## config.mk

```make
export PLATFORM = asap7
export DESIGN_NAME = conv_window_gen
export DESIGN_NICKNAME = d
export VERILOG_FILES = /design/src/rtl/conv_pkg.sv /design/src/rtl/conv_line_buf.sv /design/src/rtl/conv_window_gen.sv
export SDC_FILE = /design/constraint.sdc
export NUM_CORES = 1
export LEC_CHECK = 0
export ABC_CLOCK_PERIOD_IN_PS = 490
export BUFFER_PORTS_ARGS = -buffer_cell BUFx2_ASAP7_75t_R
export CAP_MARGIN = 10
export CORE_MARGIN = 2
export CORE_UTILIZATION = 56
export CORNER = TC
export DETAILED_ROUTE_END_ITERATION = 8
export GPL_ROUTABILITY_DRIVEN = 0
export PLACE_DENSITY = 0.76
export REMOVE_ABC_BUFFERS = 1
export SYNTH_ARGS = -nofsm -noshare
export SYNTH_HDL_FRONTEND = slang
export SYNTH_SLANG_ARGS = --single-unit
export TNS_END_PERCENT = 30
```

## constraint.sdc

```tcl
# times in ps, capacitances in fF
create_clock -name clock -period 490 [get_ports clock]
set_clock_uncertainty 5 [all_clocks]
set_input_delay 98 -clock clock [delete_from_list [all_inputs] [get_ports clock]]
set_output_delay 98 -clock clock [all_outputs]
set_load 0.5 [all_outputs]
```

## src/rtl/conv_pkg.sv

```systemverilog
// rtl/conv_pkg.sv - shared state type, counter widths and window indexing for conv_window_gen
package conv_pkg;

    localparam int DEF_DATA_W = 8;
    localparam int DEF_IMG_W  = 8;
    localparam int DEF_IMG_H  = 8;
    localparam int DEF_K      = 3;

    localparam int COL_W = $clog2(DEF_IMG_W);
    localparam int ROW_W = $clog2(DEF_IMG_H);

    typedef enum logic [0:0] {
        FILL   = 1'b0,
        STREAM = 1'b1
    } conv_state_e;

    function automatic int cnt_w(input int n);
        return (n > 1) ? $clog2(n) : 1;
    endfunction

    // Element (r,c) of a packed KxK window; r=0 is the oldest row, c=0 the leftmost column.
    function automatic int win_off(input int r, input int c, input int k, input int dw);
        return (r * k + c) * dw;
    endfunction

endpackage

```

## src/rtl/conv_line_buf.sv

```systemverilog
// rtl/conv_line_buf.sv - RAM delay line of DEPTH accepted samples for one window row
module conv_line_buf
    import conv_pkg::*;
#(
    parameter int DATA_W = DEF_DATA_W,
    parameter int DEPTH  = DEF_IMG_W
) (
    input  logic              clock,
    input  logic              reset,
    input  logic              shift_en,
    input  logic [DATA_W-1:0] din,
    output logic [DATA_W-1:0] dout
);

    localparam int PW = cnt_w(DEPTH);

    logic [DATA_W-1:0] mem [DEPTH];
    logic [PW-1:0]     ptr;

    // Read-before-write at the pointer yields the sample written DEPTH shifts ago.
    assign dout = mem[ptr];

    always_ff @(posedge clock) begin
        if (reset) begin
            ptr <= '0;
        end else if (shift_en) begin
            ptr <= (ptr == PW'(DEPTH - 1)) ? '0 : ptr + PW'(1);
        end
    end

    always_ff @(posedge clock) begin
        if (shift_en) begin
            mem[ptr] <= din;
        end
    end

endmodule

```

## src/rtl/conv_window_gen.sv

```systemverilog
// rtl/conv_window_gen.sv - streaming KxK valid-convolution window generator
// Optional frame_count output enabled by CONV_WINDOW_GEN_FRAME_CNT_EN.
module conv_window_gen
    import conv_pkg::*;
#(
    parameter int DATA_W = DEF_DATA_W,
    parameter int IMG_W  = DEF_IMG_W,
    parameter int IMG_H  = DEF_IMG_H,
    parameter int K      = DEF_K
) (
    input  logic                  clock,
    input  logic                  reset,
    input  logic                  in_valid,
    input  logic [DATA_W-1:0]     in_data,
    output logic                  in_ready,
    output logic                  out_valid,
    input  logic                  out_ready,
    output logic [K*K*DATA_W-1:0] out_window,
    output logic                  frame_done
`ifdef CONV_WINDOW_GEN_FRAME_CNT_EN
    ,
    output logic [15:0]           frame_count
`endif
);

    localparam int CW = cnt_w(IMG_W);
    localparam int RW = cnt_w(IMG_H);
    localparam int WW = K * K * DATA_W;

    logic [CW-1:0]     col;
    logic [RW-1:0]     row;
    conv_state_e       state;
    logic [WW-1:0]     win;
    logic [WW-1:0]     win_next;
    logic [DATA_W-1:0] lb_out  [K-1];
    logic [DATA_W-1:0] row_new [K];
    logic              acc;
    logic              emit;
    logic              col_last;
    logic              row_last;
    logic              frame_last;

    assign in_ready   = !out_valid || out_ready;
    assign acc        = in_valid && in_ready;
    assign col_last   = (col == CW'(IMG_W - 1));
    assign row_last   = (row == RW'(IMG_H - 1));
    assign frame_last = col_last && row_last;
    assign emit       = acc && (state == STREAM) && (col >= CW'(K - 1));

    assign row_new[K-1] = in_data;

    // Buffer K-2 is fed by the live pixel; each older row is fed by the row below it.
    for (genvar r = 0; r < K - 1; r++) begin : g_lb
        logic [DATA_W-1:0] lb_in;
        if (r == K - 2) begin : g_head
            assign lb_in = in_data;
        end else begin : g_tail
            assign lb_in = lb_out[r+1];
        end

        conv_line_buf #(
            .DATA_W(DATA_W),
            .DEPTH (IMG_W)
        ) u_lb (
            .clock   (clock),
            .reset   (reset),
            .shift_en(acc),
            .din     (lb_in),
            .dout    (lb_out[r])
        );

        assign row_new[r] = lb_out[r];
    end

    always_comb begin
        win_next = win;
        for (int r = 0; r < K; r++) begin
            for (int c = 0; c < K; c++) begin
                if (c < K - 1) begin
                    win_next[win_off(r, c, K, DATA_W) +: DATA_W] = win[win_off(r, c + 1, K, DATA_W) +: DATA_W];
                end else begin
                    win_next[win_off(r, c, K, DATA_W) +: DATA_W] = row_new[r];
                end
            end
        end
    end

    always_ff @(posedge clock) begin
        if (reset) begin
            col   <= '0;
            row   <= '0;
            state <= FILL;
            win   <= '0;
        end else if (acc) begin
            win <= win_next;
            if (col_last) begin
                col <= '0;
                row <= row_last ? '0 : row + RW'(1);
            end else begin
                col <= col + CW'(1);
            end
            if (state == FILL && col_last && row == RW'(K - 2)) begin
                state <= STREAM;
            end else if (state == STREAM && frame_last) begin
                state <= FILL;
            end
        end
    end

    // A new emit reloads the register even while the old window is being taken.
    always_ff @(posedge clock) begin
        if (reset) begin
            out_valid  <= 1'b0;
            out_window <= '0;
            frame_done <= 1'b0;
        end else if (emit) begin
            out_valid  <= 1'b1;
            out_window <= win_next;
            frame_done <= frame_last;
        end else if (out_ready) begin
            out_valid  <= 1'b0;
            frame_done <= 1'b0;
        end
    end

`ifdef CONV_WINDOW_GEN_FRAME_CNT_EN
    always_ff @(posedge clock) begin
        if (reset) begin
            frame_count <= '0;
        end else if (acc && frame_last) begin
            frame_count <= frame_count + 16'd1;
        end
    end
`endif

endmodule

```

Word-level counts from Yosys, hierarchy flattened
Memory sizes are Yosys's and may differ from the RTL's. A register that Yosys moved wholly into a read port is not among the register bits.
Cells that the tools add are included.
Operators by class
  add/subtract/negate cells: 4
  multiplexer cells: 15
  bitwise operators: 1
  reductions and logical operators: 13
  eq/ne operators: 5
  order comparisons: 1
Operators with widths (number)
  2-to-1 mux 3 bit: 8
  adder 3 x 1 -> 3 bit, second input constant: 4
  equality test 3 bit, second input constant: 4
  logical AND 1 bit: 7
  2-to-1 mux 1 bit: 7
  AND reduction 2 bit: 2
  nonzero test 2 bit: 2
  equality test 3 x 1 -> 1 bit, second input constant: 1
  greater-or-equal comparator 3 x 2 -> 1 bit, second input constant: 1
  zero test 1 bit: 1
  logical OR 1 bit: 1
  NOT 1 bit: 1
Word-level totals
  input port bits: 12
  memories: 2
  output and inout port bits: 75
  word-level logic and storage cells: 50
  bits in writable memories: 128
  flip-flop bits (word level): 159
Memories
  g_lb[0].u_lb.mem: words 8, bits a word 8, rd ports 1, clocked after Yosys merged registers in 1, wr ports 1, RTL line conv_line_buf.sv:17  | logic [DATA_W-1:0] mem [DEPTH];
  g_lb[1].u_lb.mem: words 8, bits a word 8, rd ports 1, clocked after Yosys merged registers in 1, wr ports 1, RTL line conv_line_buf.sv:17

Logic depth before layout (Yosys ltp)
Gate-level depths: netlist (run 1).
  depth in word-level cells: 6
  mapped depth: 7
  gate-level depth less buffers: 4

Modules after synthesis
A second synthesis (run 1) with hierarchy kept.
Second synthesis, totals
  cell total of the unflattened synthesis: 1285
  area total of the unflattened synthesis: 168.618 µm²
Modules (own cells, without submodules)
  conv_line_buf: instances 2, seq. area each 20.412 µm², area each 46.641 µm², cells each 352
  conv_window_gen: instances 1, seq. area each 37.616 µm², area each 75.335 µm², cells each 581

Least setup slack after synthesis (run 1)
OpenSTA, ideal clock, no wires.
  path type: input to register
  from: input port in_valid
  to: memory g_lb[1].u_lb.mem[7][6] (netlist name)
  path slack: 198.9 ps
  library setup time: 18.1 ps
  data arrival time: 268.0 ps
  buffers on the path: 3
  stages: 7
  cell sequence: OAI21x1 -> BUFx3 -> OR4x1 -> BUFx3 -> BUFx2 -> NAND2x1 -> OA21x2
On the way
  cells in the longest elaborated chain, start to end: 3
Ends and longest elaborated chain
  from (decl): RTL line conv_window_gen.sv:13  | input logic in_valid,
  logical AND 1 bit: RTL line conv_window_gen.sv:44  | assign acc = in_valid && in_ready;
  2-to-1 mux 1 bit: RTL line conv_line_buf.sv:32  | if (shift_en) begin
  2-to-1 mux 1 bit (not written as such): RTL line conv_line_buf.sv:33  | mem[ptr] <= din;
  to (decl): RTL line conv_line_buf.sv:17
No other way between the ends.

==> qor.tcl, run 1 <==
set qor(htree_num_levels) 2
set qor(vias_per_cell) 7.43
set qor(power.sequential.fraction_pct) 49.7
set qor(postSynth.asyncResetShare_pct) 0
set qor(tritoncts.num_buffers) 34
set qor(drive_gt1_share_pct) 35.5
set qor(fp-row-count) 65
set qor(combPwrFrac_pct) 19.4
set qor(share_of_the_clock_period_used_by_the_worst_path_after_layout_pct) 74.9
set qor(drt_iter0_markers) 288
set qor(timing.hold.ws_ps) 30.0
set qor(p_sw_share_pct) 26.2
set qor(p_switching_mw) 0.466
set qor(flow.area_growth_from_synthesis_pct) 5.37
set qor(syn_area_sq_um) 177
set qor(post_synth_num_cell_types) 23
set qor(max_cap_viol_count) 0
set qor(total_routed_wirelength_mm) 3.25
set qor(final_max_slew_viol_count) 0
set qor(final_net_count) 1322
set qor(die-area_sq_um) 474
set qor(wp_data_arrival_ps) 446
set qor(worst_skew_pair.late_latency_ps) 94
set qor(portion_of_synthesized_cell_area_occupied_by_the_leading_cell_type_pct) 44.3
set qor(avgRoutedWirePerCell_um) 2.22
set qor(drc) 0
set qor(post-route-worst-setup-slack_ps) 123
set qor(synth_area_per_cell_sq_um) 0.137
set qor(ys_top_cells_by_area) {DFFHQNx1_ASAP7_75t_R (44%), NAND2x1_ASAP7_75t_R (10%), OA211x2_ASAP7_75t_R (10%), AO31x2_ASAP7_75t_R (8.4%), NOR2x1_ASAP7_75t_R (4.9%)}
set qor(numClockSinks) 269
set qor(regToRegSetupSlack_ps) 123
set qor(leakage_power_nw) 166
set qor(pre_cts_ws_ps) 119
set qor(core_region_area_sq_um) 311
set qor(worst_margin_pin_slew_ps) 167
set qor(worstHoldPathCells) 3
set qor(dpl.hpwl_mm) 2.11
set qor(buffer_ports.inserted) 86
set qor(first_pass_iters) 4
set qor(final_hold_violations) 0
set qor(powerDensity_nw_per_um2) 9550
set qor(grt_pass1_vias) 9852
set qor(route.vias.total) 10900
set qor(clock_tree.buffer_depth) 3
set qor(ff_to_ff_path_depth) 4
set qor(worst_ep_required_time_ps) 569
set qor(post-synth-top-count-cell) {DFFHQNx1_ASAP7_75t_R}
set qor(cts_resized) 0
set qor(status) {finished clean}
set qor(netlist.top_cell.by_area) {DFFHQNx1_ASAP7_75t_R}
set qor(holdCritPathClass) {in -> reg}
set qor(vdd_ir_drop_max_mv) 2.83
set qor(holdPathEnd) {frame_done}
set qor(critPathCaptureType) {flip-flop}
set qor(critical_path.startpoint_type) {flip-flop}
set qor(postCtsHoldBufs) 0
set qor(initial_utilization_pct) 57.0
set qor(synth-seq-cells) 269
set qor(chipWidth_um) 21.8
set qor(crit_type) {reg -> reg}
set qor(postRouteAntennaNets) 0
set qor(report.final.setup_viol) 0
set qor(tritoncts) {built}
set qor(internal_cell_power_mw) 1.31
set qor(grt_max_degree) 99
set qor(dieHeight_um) 21.8
set qor(post-cts-setup-buffers) 0
set qor(synth_commonest_cells) {DFFHQNx1_ASAP7_75t_R (269), NAND2x1_ASAP7_75t_R (207), INVx1_ASAP7_75t_R (176)}
set qor(timing.fmax_mhz) 2720
set qor(antenna-diode-count) 0
set qor(layout_min_cycle_time_ps) 367
set qor(timing.hold.worst.start) {out_ready}
set qor(totalPowerFinal_mw) 1.78
set qor(grt_util_all_layers_pct) 8.04
set qor(seq_area_frac_synth_pct) 44.3
set qor(clockPowerShare_pct) 30.9
set qor(synth_flop_cell) {DFFHQNx1_ASAP7_75t_R}
set qor(postSynthCellCount) 1290
set qor(regToRegEndpoint) {win[45]}
set qor(cts_root_buffer) {BUFx4_ASAP7_75t_R}
set qor(global_route.overflow_total) 0
set qor(grt_pass1_wl_mm) 5.12
set qor(clkTransAtPathRegs_ps) 15
set qor(io-pin-count) 87
set qor(unrepaired_setup_endpoints_after_global_routing) {no}
set qor(maxSlewHeadroom_pct) 47.7
set qor(crit_fanout) 17
set qor(ys.warnings.count) 1
## worst max-delay path by stage
| stage | to | slack, ps | cells past startpoint |
|---|---|---|---|
| after floorplan | out_window[16] | -295 | 4 |
| after global routing | win[45] | 116 | 4 |
| after global placement | col[1] | 122 | 6 |
| after detailed placement | col[1] | 119 | 6 |
| after CTS | win[45] | 126 | 4 |
| final | win[45] | 123 | 4 |
## flip-flops by register name, summed over array words and instances (netlist names), 3 cells and up, named ones only
register	count
col	3
g_lb.u_lb.ptr	6
row	3
g_lb.u_lb.mem	128
out_window	72
win	48
## logic make-up (layout without fill, tap and decap cells)
family,count (synthesis),in the layout,share of synthesized area (%)
AOI/OAI and AO/OA,327,327,25.1
xor gates and xnor gates,5,5,0.453
buffers and inverters,298,339,10.7
DFF,269,269,44.3
and+or+nand+nor,391,391,19.4
## placed cells by master, fill, tap and decap left out
| master | synthesis | final |
|---|---|---|
| OR5x1_ASAP7_75t_R | 1 | 1 |
| INVx2_ASAP7_75t_R | 0 | 1 |
| BUFx6f_ASAP7_75t_R | 15 | 5 |
| OA21x2_ASAP7_75t_R | 68 | 68 |
| INVx3_ASAP7_75t_R | 0 | 2 |
| AO21x1_ASAP7_75t_R | 4 | 4 |
| NAND2x1_ASAP7_75t_R | 207 | 207 |
| DFFHQNx2_ASAP7_75t_R | 0 | 2 |
| INVx1_ASAP7_75t_R | 176 | 175 |
| AND3x1_ASAP7_75t_R | 7 | 7 |
| AND2x2_ASAP7_75t_R | 9 | 9 |
| OAI21x1_ASAP7_75t_R | 3 | 3 |
| XNOR2x2_ASAP7_75t_R | 5 | 5 |
| BUFx3_ASAP7_75t_R | 30 | 15 |
| BUFx24_ASAP7_75t_R | 0 | 1 |
| AO32x1_ASAP7_75t_R | 32 | 32 |
| AO31x2_ASAP7_75t_R | 64 | 64 |
| NOR2x1_ASAP7_75t_R | 100 | 100 |
| OR2x2_ASAP7_75t_R | 8 | 8 |
| BUFx4f_ASAP7_75t_R | 0 | 11 |
| OA211x2_ASAP7_75t_R | 153 | 153 |
| OR3x1_ASAP7_75t_R | 45 | 45 |
| INVx6_ASAP7_75t_R | 0 | 1 |
| BUFx8_ASAP7_75t_R | 0 | 29 |
| BUFx2_ASAP7_75t_R | 73 | 91 |
| DFFHQNx1_ASAP7_75t_R | 269 | 267 |
| BUFx4_ASAP7_75t_R | 0 | 5 |
| BUFx10_ASAP7_75t_R | 0 | 3 |
| AND4x1_ASAP7_75t_R | 6 | 6 |
| AOI21x1_ASAP7_75t_R | 3 | 3 |
| OR4x1_ASAP7_75t_R | 8 | 8 |
## critical path: stages, from the launching register on
cell and delay, ps:
DFFHQNx1_ASAP7_75t_R 96, INVx1_ASAP7_75t_R 67, OA211x2_ASAP7_75t_R 63, OR3x1_ASAP7_75t_R 70
AO32x1_ASAP7_75t_R 48
## power by group through the flow
stage | clock (mW) | combinational, mW | sequential, mW
6_report | 0.551 | 0.346 | 0.885
4_1_cts | 0.556 | 0.346 | 0.884
5_1_grt | 0.577 | 0.363 | 0.889
3_3_place_gp | 0 | 0.339 | 0.904
3_5_place_dp | 0 | 0.344 | 0.904
2_1_floorplan | 0 | 0.297 | 0.903
## area by class of cell
type | count | area, sq um
clock inverters | 3 | 0.262
well taps | 130 | 3.79
flip-flops and latches | 269 | 78.5
clock buffers | 54 | 8.28
fillers | 1599 | 124
multi-input cells | 723 | 79.7
repair buffers | 106 | 8.31
inverters | 176 | 7.71
## per-layer routing
layer	wire [um]	part of all wire, %	GRT usage (%)	vias to the layer above
M7	0	0	0	-
M6	0	0	0	0
M5	69	2.1	1.47	0
M4	268	8.2	2.36	89
M3	1590	49	16.5	497
M2	1320	41	18.5	5953
M1	-	-	-	4322
## per-stage QoR
stage / area (sq um) / instances / TNS [ps] / utilization [%]
floorplan: 166 / 1168 / -16448 / -
global placement: 178 / 1404 / 0 / 57.3
detailed placement: 178 / 1404 / 0 / 57.3
CTS: 187 / 1461 / 0 / 60.0
global route: 187 / 1461 / 0 / 60.0
finish: 187 / 1461 / 0 / 60.0
Note: power is estimated with default switching activity, not from simulation.
==> inputs of run 2 (changes only) <==
--- a/config.mk
+++ b/config.mk
@@ -5,15 +5,15 @@
 export SDC_FILE = /design/constraint.sdc
 export NUM_CORES = 1
 export LEC_CHECK = 0
-export ABC_CLOCK_PERIOD_IN_PS = 490
+export ABC_CLOCK_PERIOD_IN_PS = 330
 export BUFFER_PORTS_ARGS = -buffer_cell BUFx2_ASAP7_75t_R
 export CAP_MARGIN = 10
 export CORE_MARGIN = 2
-export CORE_UTILIZATION = 56
+export CORE_UTILIZATION = 55
 export CORNER = TC
 export DETAILED_ROUTE_END_ITERATION = 8
 export GPL_ROUTABILITY_DRIVEN = 0
-export PLACE_DENSITY = 0.76
+export PLACE_DENSITY = 0.78
 export REMOVE_ABC_BUFFERS = 1
 export SYNTH_ARGS = -nofsm -noshare
 export SYNTH_HDL_FRONTEND = slang
==> constraint.sdc (replaced) <==
# times in ps, capacitances in fF
create_clock -name clock -period 330 [get_ports clock]
set_clock_uncertainty 5 [all_clocks]
set_input_delay 66 -clock clock [delete_from_list [all_inputs] [get_ports clock]]
set_output_delay 66 -clock clock [all_outputs]
set_load 0.5 [all_outputs]
==> qor.tcl, run 2 (synthesis gave the netlist of run 1 again) <==
set qor(cts_resized) 0 ;# unchanged
set qor(dpl.hpwl_mm) 2.16 ;# +2.4%
set qor(cp_slowest_stage_delay_ps) 69 ;# -27 ps
set qor(grt_pass1_vias) 9882 ;# +0.30%
set qor(io-pin-count) 87 ;# unchanged
set qor(die-area_sq_um) 481 ;# +1.5%
set qor(unrepaired_setup_endpoints_after_global_routing) {no}
set qor(grt_util_all_layers_pct) 7.77 ;# -0.28 points
set qor(timing.fmax_mhz) 3340 ;# +23%
set qor(leakage_power_nw) 170 ;# +2.6%
set qor(holdPathEnd) {frame_done}
set qor(final_net_count) 1356 ;# +2.6%
set qor(status) {finished clean}
set qor(worst_ep_required_time_ps) 417 ;# -152 ps
set qor(pre_cts_ws_ps) 29.0 ;# -90.4 ps
set qor(drc) 0 ;# unchanged
set qor(wp_data_arrival_ps) 387 ;# -59 ps
set qor(flip_flop_count_of_the_largest_register_all_copies_and_words_added) 128 ;# unchanged
set qor(critical_path_cell_sequence) {BUFx6f -> NAND2x1 -> OA211x2 -> OR3x1 -> AO32x1}
set qor(postCtsHoldBufs) 9 ;# +9
set qor(drive_gt1_share_pct) 37.2 ;# +1.7 points
set qor(clkTransAtPathRegs_ps) 16 ;# about the same
set qor(route.vias.total) 11100 ;# +1.9%
set qor(post-route-worst-setup-slack_ps) 30.4 ;# -92.5 ps
set qor(tritoncts) {built}
set qor(tritoncts.num_buffers) 31 ;# -8.8%
set qor(chipWidth_um) 21.9 ;# +0.74%
set qor(report.final.setup_viol) 0 ;# unchanged
set qor(timing.hold.ws_ps) 5.56 ;# -24.4 ps
set qor(critPathCaptureType) {flip-flop}
set qor(buffer_ports.inserted) 86 ;# unchanged
set qor(most_common_cell_after_layout_fill_and_taps_aside) {DFFHQNx1_ASAP7_75t_R}
set qor(antenna-diode-count) 0 ;# unchanged
set qor(numClockSinks) 269 ;# unchanged
set qor(final_max_slew_viol_count) 0 ;# unchanged
set qor(place_inst) 1432 ;# +2.0%
set qor(clock_tree.buffer_depth) 3 ;# unchanged
set qor(layout.filler_cells) 1571 ;# -1.8%
set qor(postRouteAntennaNets) 0 ;# unchanged
set qor(layout_common_cells) {DFFHQNx1_ASAP7_75t_R (267), NAND2x1_ASAP7_75t_R (207), INVx1_ASAP7_75t_R (175), OA211x2_ASAP7_75t_R (153), BUFx2_ASAP7_75t_R (105)}
set qor(avgRoutedWirePerCell_um) 2.15 ;# -3.3%
set qor(max_cap_viol_count) 0 ;# unchanged
set qor(initial_utilization_pct) 56.4 ;# -0.52 points
set qor(crit_fanout) 36 ;# +19
set qor(final_util_pct) 60.2 ;# +0.21 points
set qor(critical_path.startpoint_type) {flip-flop}
set qor(drt_iter0_markers) 327 ;# +14%
set qor(reg.largest.list) {g_lb.u_lb.mem: 128 flops, out_window: 72 flops, win: 48 flops}
set qor(final_cells) 1496 ;# +2.4%
set qor(vias_per_cell) 7.40 ;# -0.44%
set qor(post-cts-setup-buffers) 0 ;# unchanged
set qor(maxSlewHeadroom_pct) 41.1 ;# -6.5 points
set qor(totalPowerFinal_mw) 2.58 ;# +45%
set qor(fin_tns_setup_ps) 0 ;# unchanged
set qor(share_of_the_clock_period_used_by_the_worst_path_after_layout_pct) 90.8 ;# +16 points
set qor(final_hold_violations) 0 ;# unchanged
set qor(grt_pass1_wl_mm) 4.98 ;# -2.6%
set qor(dpl_cell_area_sq_um) 181 ;# +1.5%
set qor(vdd_ir_drop_max_mv) 3.94 ;# +39%
set qor(layout.cell_area.non_filler_sq_um) 189 ;# +1.3%
set qor(first_pass_iters) 4 ;# unchanged
set qor(regToRegEndpoint) {win[41]}
set qor(m4_length_um) 241 ;# -10%
set qor(worst_margin_pin_slew_ps) 188 ;# +20.9 ps
set qor(crit_type) {reg -> reg}
set qor(largest_register) {g_lb.u_lb.mem}
set qor(dieHeight_um) 21.9 ;# +0.74%
set qor(grt_max_degree) 59 ;# -40%
set qor(layout_min_cycle_time_ps) 300 ;# -67.5 ps
set qor(worst_skew_pair.late_latency_ps) 103 ;# +9 ps
set qor(worstHoldPathCells) 4 ;# +1
set qor(cts_root_buffer) {BUFx4_ASAP7_75t_R}
set qor(holdCritPathClass) {in -> reg}
set qor(htree_num_levels) 1 ;# -1
set qor(regToRegSetupSlack_ps) 30 ;# -92 ps
set qor(total_routed_wirelength_mm) 3.22 ;# -1.0%
set qor(powerDensity_nw_per_um2) 13600 ;# +43%
set qor(global_route.overflow_total) 0 ;# unchanged
set qor(routed_length_on_m2_mm) 1.28 ;# -3.4%
set qor(fp-row-count) 65 ;# unchanged
set qor(ff_to_ff_path_depth) 5 ;# +1
set qor(timing.critical_path.slowest_stage_cell) {OR3x1_ASAP7_75t_R}
set qor(core_region_area_sq_um) 314 ;# +0.91%
set qor(flow.area_growth_from_synthesis_pct) 6.70
set qor(wl_m3_mm) 1.62 ;# +2.2%
set qor(timing.hold.worst.start) {out_ready}
==> run 2: where the power goes <==
group | leakage [nW] | internal (mW) | total [mW] | switching [mW]
clock network | 9.69 | 0.406 | 0.742 | 0.335
logic | 100 | 0.291 | 0.525 | 0.234
registers | 59.9 | 1.20 | 1.31 | 0.110
==> run 2: area by class of cell <==
| class | count | area [sq um] | share of cell area, % |
|---|---|---|---|
| multi-input cells | 723 | 79.7 | 42.2 |
| flip-flops and latches | 269 | 78.5 | 41.5 |
| repair buffers | 143 | 11.6 | 6.17 |
| inverters | 176 | 7.71 | 4.08 |
| clock buffers | 53 | 7.42 | 3.93 |
| well taps | 130 | 3.79 | 2.01 |
| clock inverters | 2 | 0.146 | 0.0772 |
==> run 2: layer usage <==
| layer | up-vias | part of all wire (%) | track usage [%] |
|---|---|---|---|
| M6 | 0 | 0 | 0 |
| M3 | 486 | 50 | 16.6 |
| M1 | 4391 | - | - |
| M5 | 0 | 2.3 | 1.30 |
| M7 | - | 0 | 0 |
| M4 | 92 | 7.5 | 1.83 |
| M2 | 6103 | 40 | 17.6 |
==> run 2: worst max path at each step <==
| stage | from | to | slack, ps | depth (start not counted) |
|---|---|---|---|---|
| 6_report | flip-flop | win[41] | 30 | 5 |
| 5_1_grt | flip-flop | win[41] | 20 | 4 |
| 4_1_cts | flip-flop | win[41] | 33 | 4 |
| 3_5_place_dp | out_ready | win[14] | 29 | 5 |
| 3_3_place_gp | out_ready | win[9] | 32 | 5 |
| 2_1_floorplan | out_valid | out_window[16] | -424 | 4 |
==> run 2: critical path: cells and delay by family, from the launching register on <==
family | cells | cell delay, ps
DFF | 1 | 62
and+or+nand+nor | 2 | 82
buffers and inverters | 1 | 32
AOI/OAI and AO/OA | 2 | 86
==> inputs of run 3 (changes only) <==
--- a/config.mk
+++ b/config.mk
@@ -5,6 +5,7 @@
 export SDC_FILE = /design/constraint.sdc
 export NUM_CORES = 1
 export LEC_CHECK = 0
+export ABC_AREA = 1
 export ABC_CLOCK_PERIOD_IN_PS = 330
 export BUFFER_PORTS_ARGS = -buffer_cell BUFx2_ASAP7_75t_R
 export CAP_MARGIN = 10
==> qor.tcl, run 3 <==
set qor(crit_type) {reg -> reg}
set qor(worst_ep_required_time_ps) 415 ;# -2 ps
set qor(critPathCaptureType) {flip-flop}
set qor(status) {finished clean}
set qor(total_routed_wirelength_mm) 3.51 ;# +9.0%
set qor(synth_commonest_cells) {AOI21x1_ASAP7_75t_R (302), DFFHQNx1_ASAP7_75t_R (269), INVx1_ASAP7_75t_R (159)}
set qor(layout.cell_area.non_filler_sq_um) 201 ;# +6.1%
set qor(grt_pass1_vias) 11000 ;# +11%
set qor(postSynth.asyncResetShare_pct) 0 ;# unchanged
set qor(avgRoutedWirePerCell_um) 2.12 ;# -1.3%
set qor(worst_skew_pair.late_latency_ps) 103 ;# about the same
set qor(dpl.hpwl_mm) 2.36 ;# +9.3%
set qor(final_max_slew_viol_count) 0 ;# unchanged
set qor(vdd_ir_drop_max_mv) 3.39 ;# -14%
set qor(initial_utilization_pct) 55.8 ;# -0.62 points
set qor(post_synth_num_cell_types) 26 ;# +13%
set qor(powerDensity_nw_per_um2) 12600 ;# -7.3%
set qor(m4_length_um) 308 ;# +28%
set qor(synth_flop_cell) {DFFHQNx1_ASAP7_75t_R}
set qor(p_sw_share_pct) 29.3 ;# +2.9 points
set qor(regToRegSetupSlack_ps) 26 ;# -5 ps
set qor(ys.warnings.count) 1 ;# unchanged
set qor(wl_m3_mm) 1.68 ;# +3.6%
set qor(drt_iter0_markers) 189 ;# -42%
set qor(grt_pass1_wl_mm) 5.64 ;# +13%
set qor(leakage_power_nw) 173 ;# +1.6%
set qor(wp_data_arrival_ps) 390 ;# +2 ps
set qor(critical_path.startpoint_type) {flip-flop}
set qor(routed_length_on_m2_mm) 1.44 ;# +13%
set qor(timing.fmax_mhz) 3280 ;# -1.6%
set qor(flip_flop_count_of_the_largest_register_all_copies_and_words_added) 128 ;# unchanged
set qor(layout_common_cells) {AOI21x1_ASAP7_75t_R (302), DFFHQNx1_ASAP7_75t_R (267), INVx1_ASAP7_75t_R (158), NAND2x1_ASAP7_75t_R (145), AO21x1_ASAP7_75t_R (120)}
set qor(cts_root_buffer) {BUFx4_ASAP7_75t_R}
set qor(cts_resized) 0 ;# unchanged
set qor(crit_fanout) 32 ;# -11%
set qor(final_hold_violations) 0 ;# unchanged
set qor(internal_cell_power_mw) 1.79 ;# -5.5%
set qor(io-pin-count) 87 ;# unchanged
set qor(clkTransAtPathRegs_ps) 16 ;# about the same
set qor(syn_area_sq_um) 184 ;# +4.1%
set qor(htree_num_levels) 1 ;# unchanged
set qor(antenna-diode-count) 0 ;# unchanged
set qor(portion_of_synthesized_cell_area_occupied_by_the_leading_cell_type_pct) 42.6 ;# -1.7 points
set qor(p_switching_mw) 0.743 ;# +9.3%
set qor(ff_to_ff_path_depth) 6 ;# +1
set qor(numClockSinks) 269 ;# unchanged
set qor(place_inst) 1579 ;# +10%
set qor(postRouteAntennaNets) 0 ;# unchanged
set qor(fin_tns_setup_ps) 0 ;# unchanged
set qor(vias_per_cell) 7.35 ;# -0.74%
set qor(unrepaired_setup_endpoints_after_global_routing) {no}
set qor(final_net_count) 1509 ;# +11%
set qor(grt_max_degree) 84 ;# +42%
set qor(final_cells) 1652 ;# +10%
set qor(global_route.overflow_total) 0 ;# unchanged
set qor(drive_gt1_share_pct) 19.8 ;# -17 points
set qor(maxSlewHeadroom_pct) 58.3 ;# +17 points
set qor(ys_top_cells_by_area) {DFFHQNx1_ASAP7_75t_R (43%), AOI21x1_ASAP7_75t_R (19%), NAND2x1_ASAP7_75t_R (6.9%), AO21x1_ASAP7_75t_R (5.7%), NOR2x1_ASAP7_75t_R (5.1%)}
set qor(holdCritPathClass) {in -> reg}
set qor(post-synth-top-count-cell) {AOI21x1_ASAP7_75t_R}
set qor(reg.largest.list) {g_lb.u_lb.mem: 128 flops, out_window: 72 flops, win: 48 flops}
set qor(drc) 0 ;# unchanged
set qor(fp-row-count) 67 ;# +3.1%
set qor(tritoncts.num_buffers) 31 ;# unchanged
set qor(chipWidth_um) 22.3 ;# +1.7%
set qor(seq_area_frac_synth_pct) 42.6 ;# -1.7 points
set qor(most_common_cell_after_layout_fill_and_taps_aside) {AOI21x1_ASAP7_75t_R}
set qor(share_of_the_clock_period_used_by_the_worst_path_after_layout_pct) 92.3 ;# +1.5 points
set qor(postSynthCellCount) 1407 ;# +9.1%
set qor(layout_min_cycle_time_ps) 304 ;# +4.81 ps
set qor(clockPowerShare_pct) 29.6 ;# +0.8 points
set qor(report.final.setup_viol) 0 ;# unchanged
set qor(layout.filler_cells) 1674 ;# +6.6%
set qor(max_cap_viol_count) 0 ;# unchanged
set qor(combPwrFrac_pct) 20.1 ;# -0.3 points
set qor(synth_area_per_cell_sq_um) 0.131 ;# -4.5%
set qor(first_pass_iters) 3 ;# -1
set qor(crit_path_end) {g_lb[0].u_lb.mem[3][4]}
set qor(final_util_pct) 60.7 ;# +0.50 points
set qor(flow.area_growth_from_synthesis_pct) 8.78
set qor(tritoncts) {built}
set qor(dpl_cell_area_sq_um) 192 ;# +6.0%
set qor(route.vias.total) 12100 ;# +9.6%
set qor(power.sequential.fraction_pct) 50.3 ;# -0.5 points
set qor(largest_register) {g_lb.u_lb.mem}
set qor(core_region_area_sq_um) 330 ;# +5.3%
set qor(worst_margin_pin_slew_ps) 133 ;# -54.8 ps
set qor(regToRegEndpoint) {g_lb[0].u_lb.mem[3][4]}
set qor(die-area_sq_um) 498 ;# +3.4%
set qor(buffer_ports.inserted) 86 ;# unchanged
set qor(grt_util_all_layers_pct) 8.31 ;# +0.54 points
set qor(clock_tree.buffer_depth) 3 ;# unchanged
set qor(netlist.top_cell.by_area) {DFFHQNx1_ASAP7_75t_R}
set qor(dieHeight_um) 22.3 ;# +1.7%
set qor(synth-seq-cells) 269 ;# unchanged
## run 3: repair_timing
item                                   4_1_cts  5_1_grt
setup buffers                                0        0
hold buffers                                17        2
endpoints found under the hold margin       10        2
## run 3: kinds of logic (layout without fill, tap and decap cells)
family                 Yosys count  in the layout  synth area share, %
flip-flops                     269            269                 42.6
AO/OA/AOI/OAI                  540            540                 32.1
AND/OR/NAND/NOR                335            335                 16.7
buffers and inverters          263            374                 8.68
## run 3: worst min-delay path by stage
stage | from | end | cells past startpoint
final | in_valid | state | 4
after global routing | in_valid | state | 4
after CTS | out_ready | frame_done | 4
after detailed placement | win[46] | win[38] | 1
after global placement | win[45] | win[37] | 1
after floorplan | win[18] | win[10] | 1
## run 3: worst max-delay path: stages (launching register included)
cell and delay (ps):
DFFHQNx1_ASAP7_75t_R 59, BUFx3_ASAP7_75t_R 71, NOR2x1_ASAP7_75t_R 30, OAI21x1_ASAP7_75t_R 25, AOI21x1_ASAP7_75t_R 14, NOR2x1_ASAP7_75t_R 61
AOI21x1_ASAP7_75t_R 20
## run 3: power by group through the flow
stage | clock network [mW] | registers, mW | logic, mW
finish | 0.749 | 1.27 | 0.511
global placement | 0 | 1.31 | 0.499
CTS | 0.754 | 1.28 | 0.511
floorplan | 0 | 1.31 | 0.415
global route | 0.787 | 1.28 | 0.539
detailed placement | 0 | 1.31 | 0.506
## run 3: routing by layer
layer / GRT usage (%) / up-vias / share of wire [%]
M1: - / 4821 / -
M2: 20.8 / 6635 / 41
M3: 16.3 / 594 / 48
M4: 1.82 / 86 / 8.8
M5: 1.33 / 0 / 2.1
M6: 0 / 0 / 0
M7: 0 / - / 0
## run 3: area by class of cell
type                    instances  area [sq um]  area share, %
repair buffers                157          13.5           6.71
clock inverters                 1        0.0729         0.0364
well taps                     134          3.91           1.95
flip-flops and latches        269          78.5           39.1
clock buffers                  53          7.51           3.74
inverters                     163          7.22           3.60
multi-input cells             875          89.9           44.8
## run 3: metrics by stage
stage / setup slack (ps) / hold WS, ps / power (mW)
6_report: 25.5 / 8.70 / 2.53
3_3_place_gp: 25.9 / 52.8 / 1.80
4_1_cts: 25.7 / 0.196 / 2.54
3_5_place_dp: 22.3 / 53.3 / 1.81
2_1_floorplan: -412 / 51.4 / 1.73
5_1_grt: 15.2 / 4.70 / 2.61
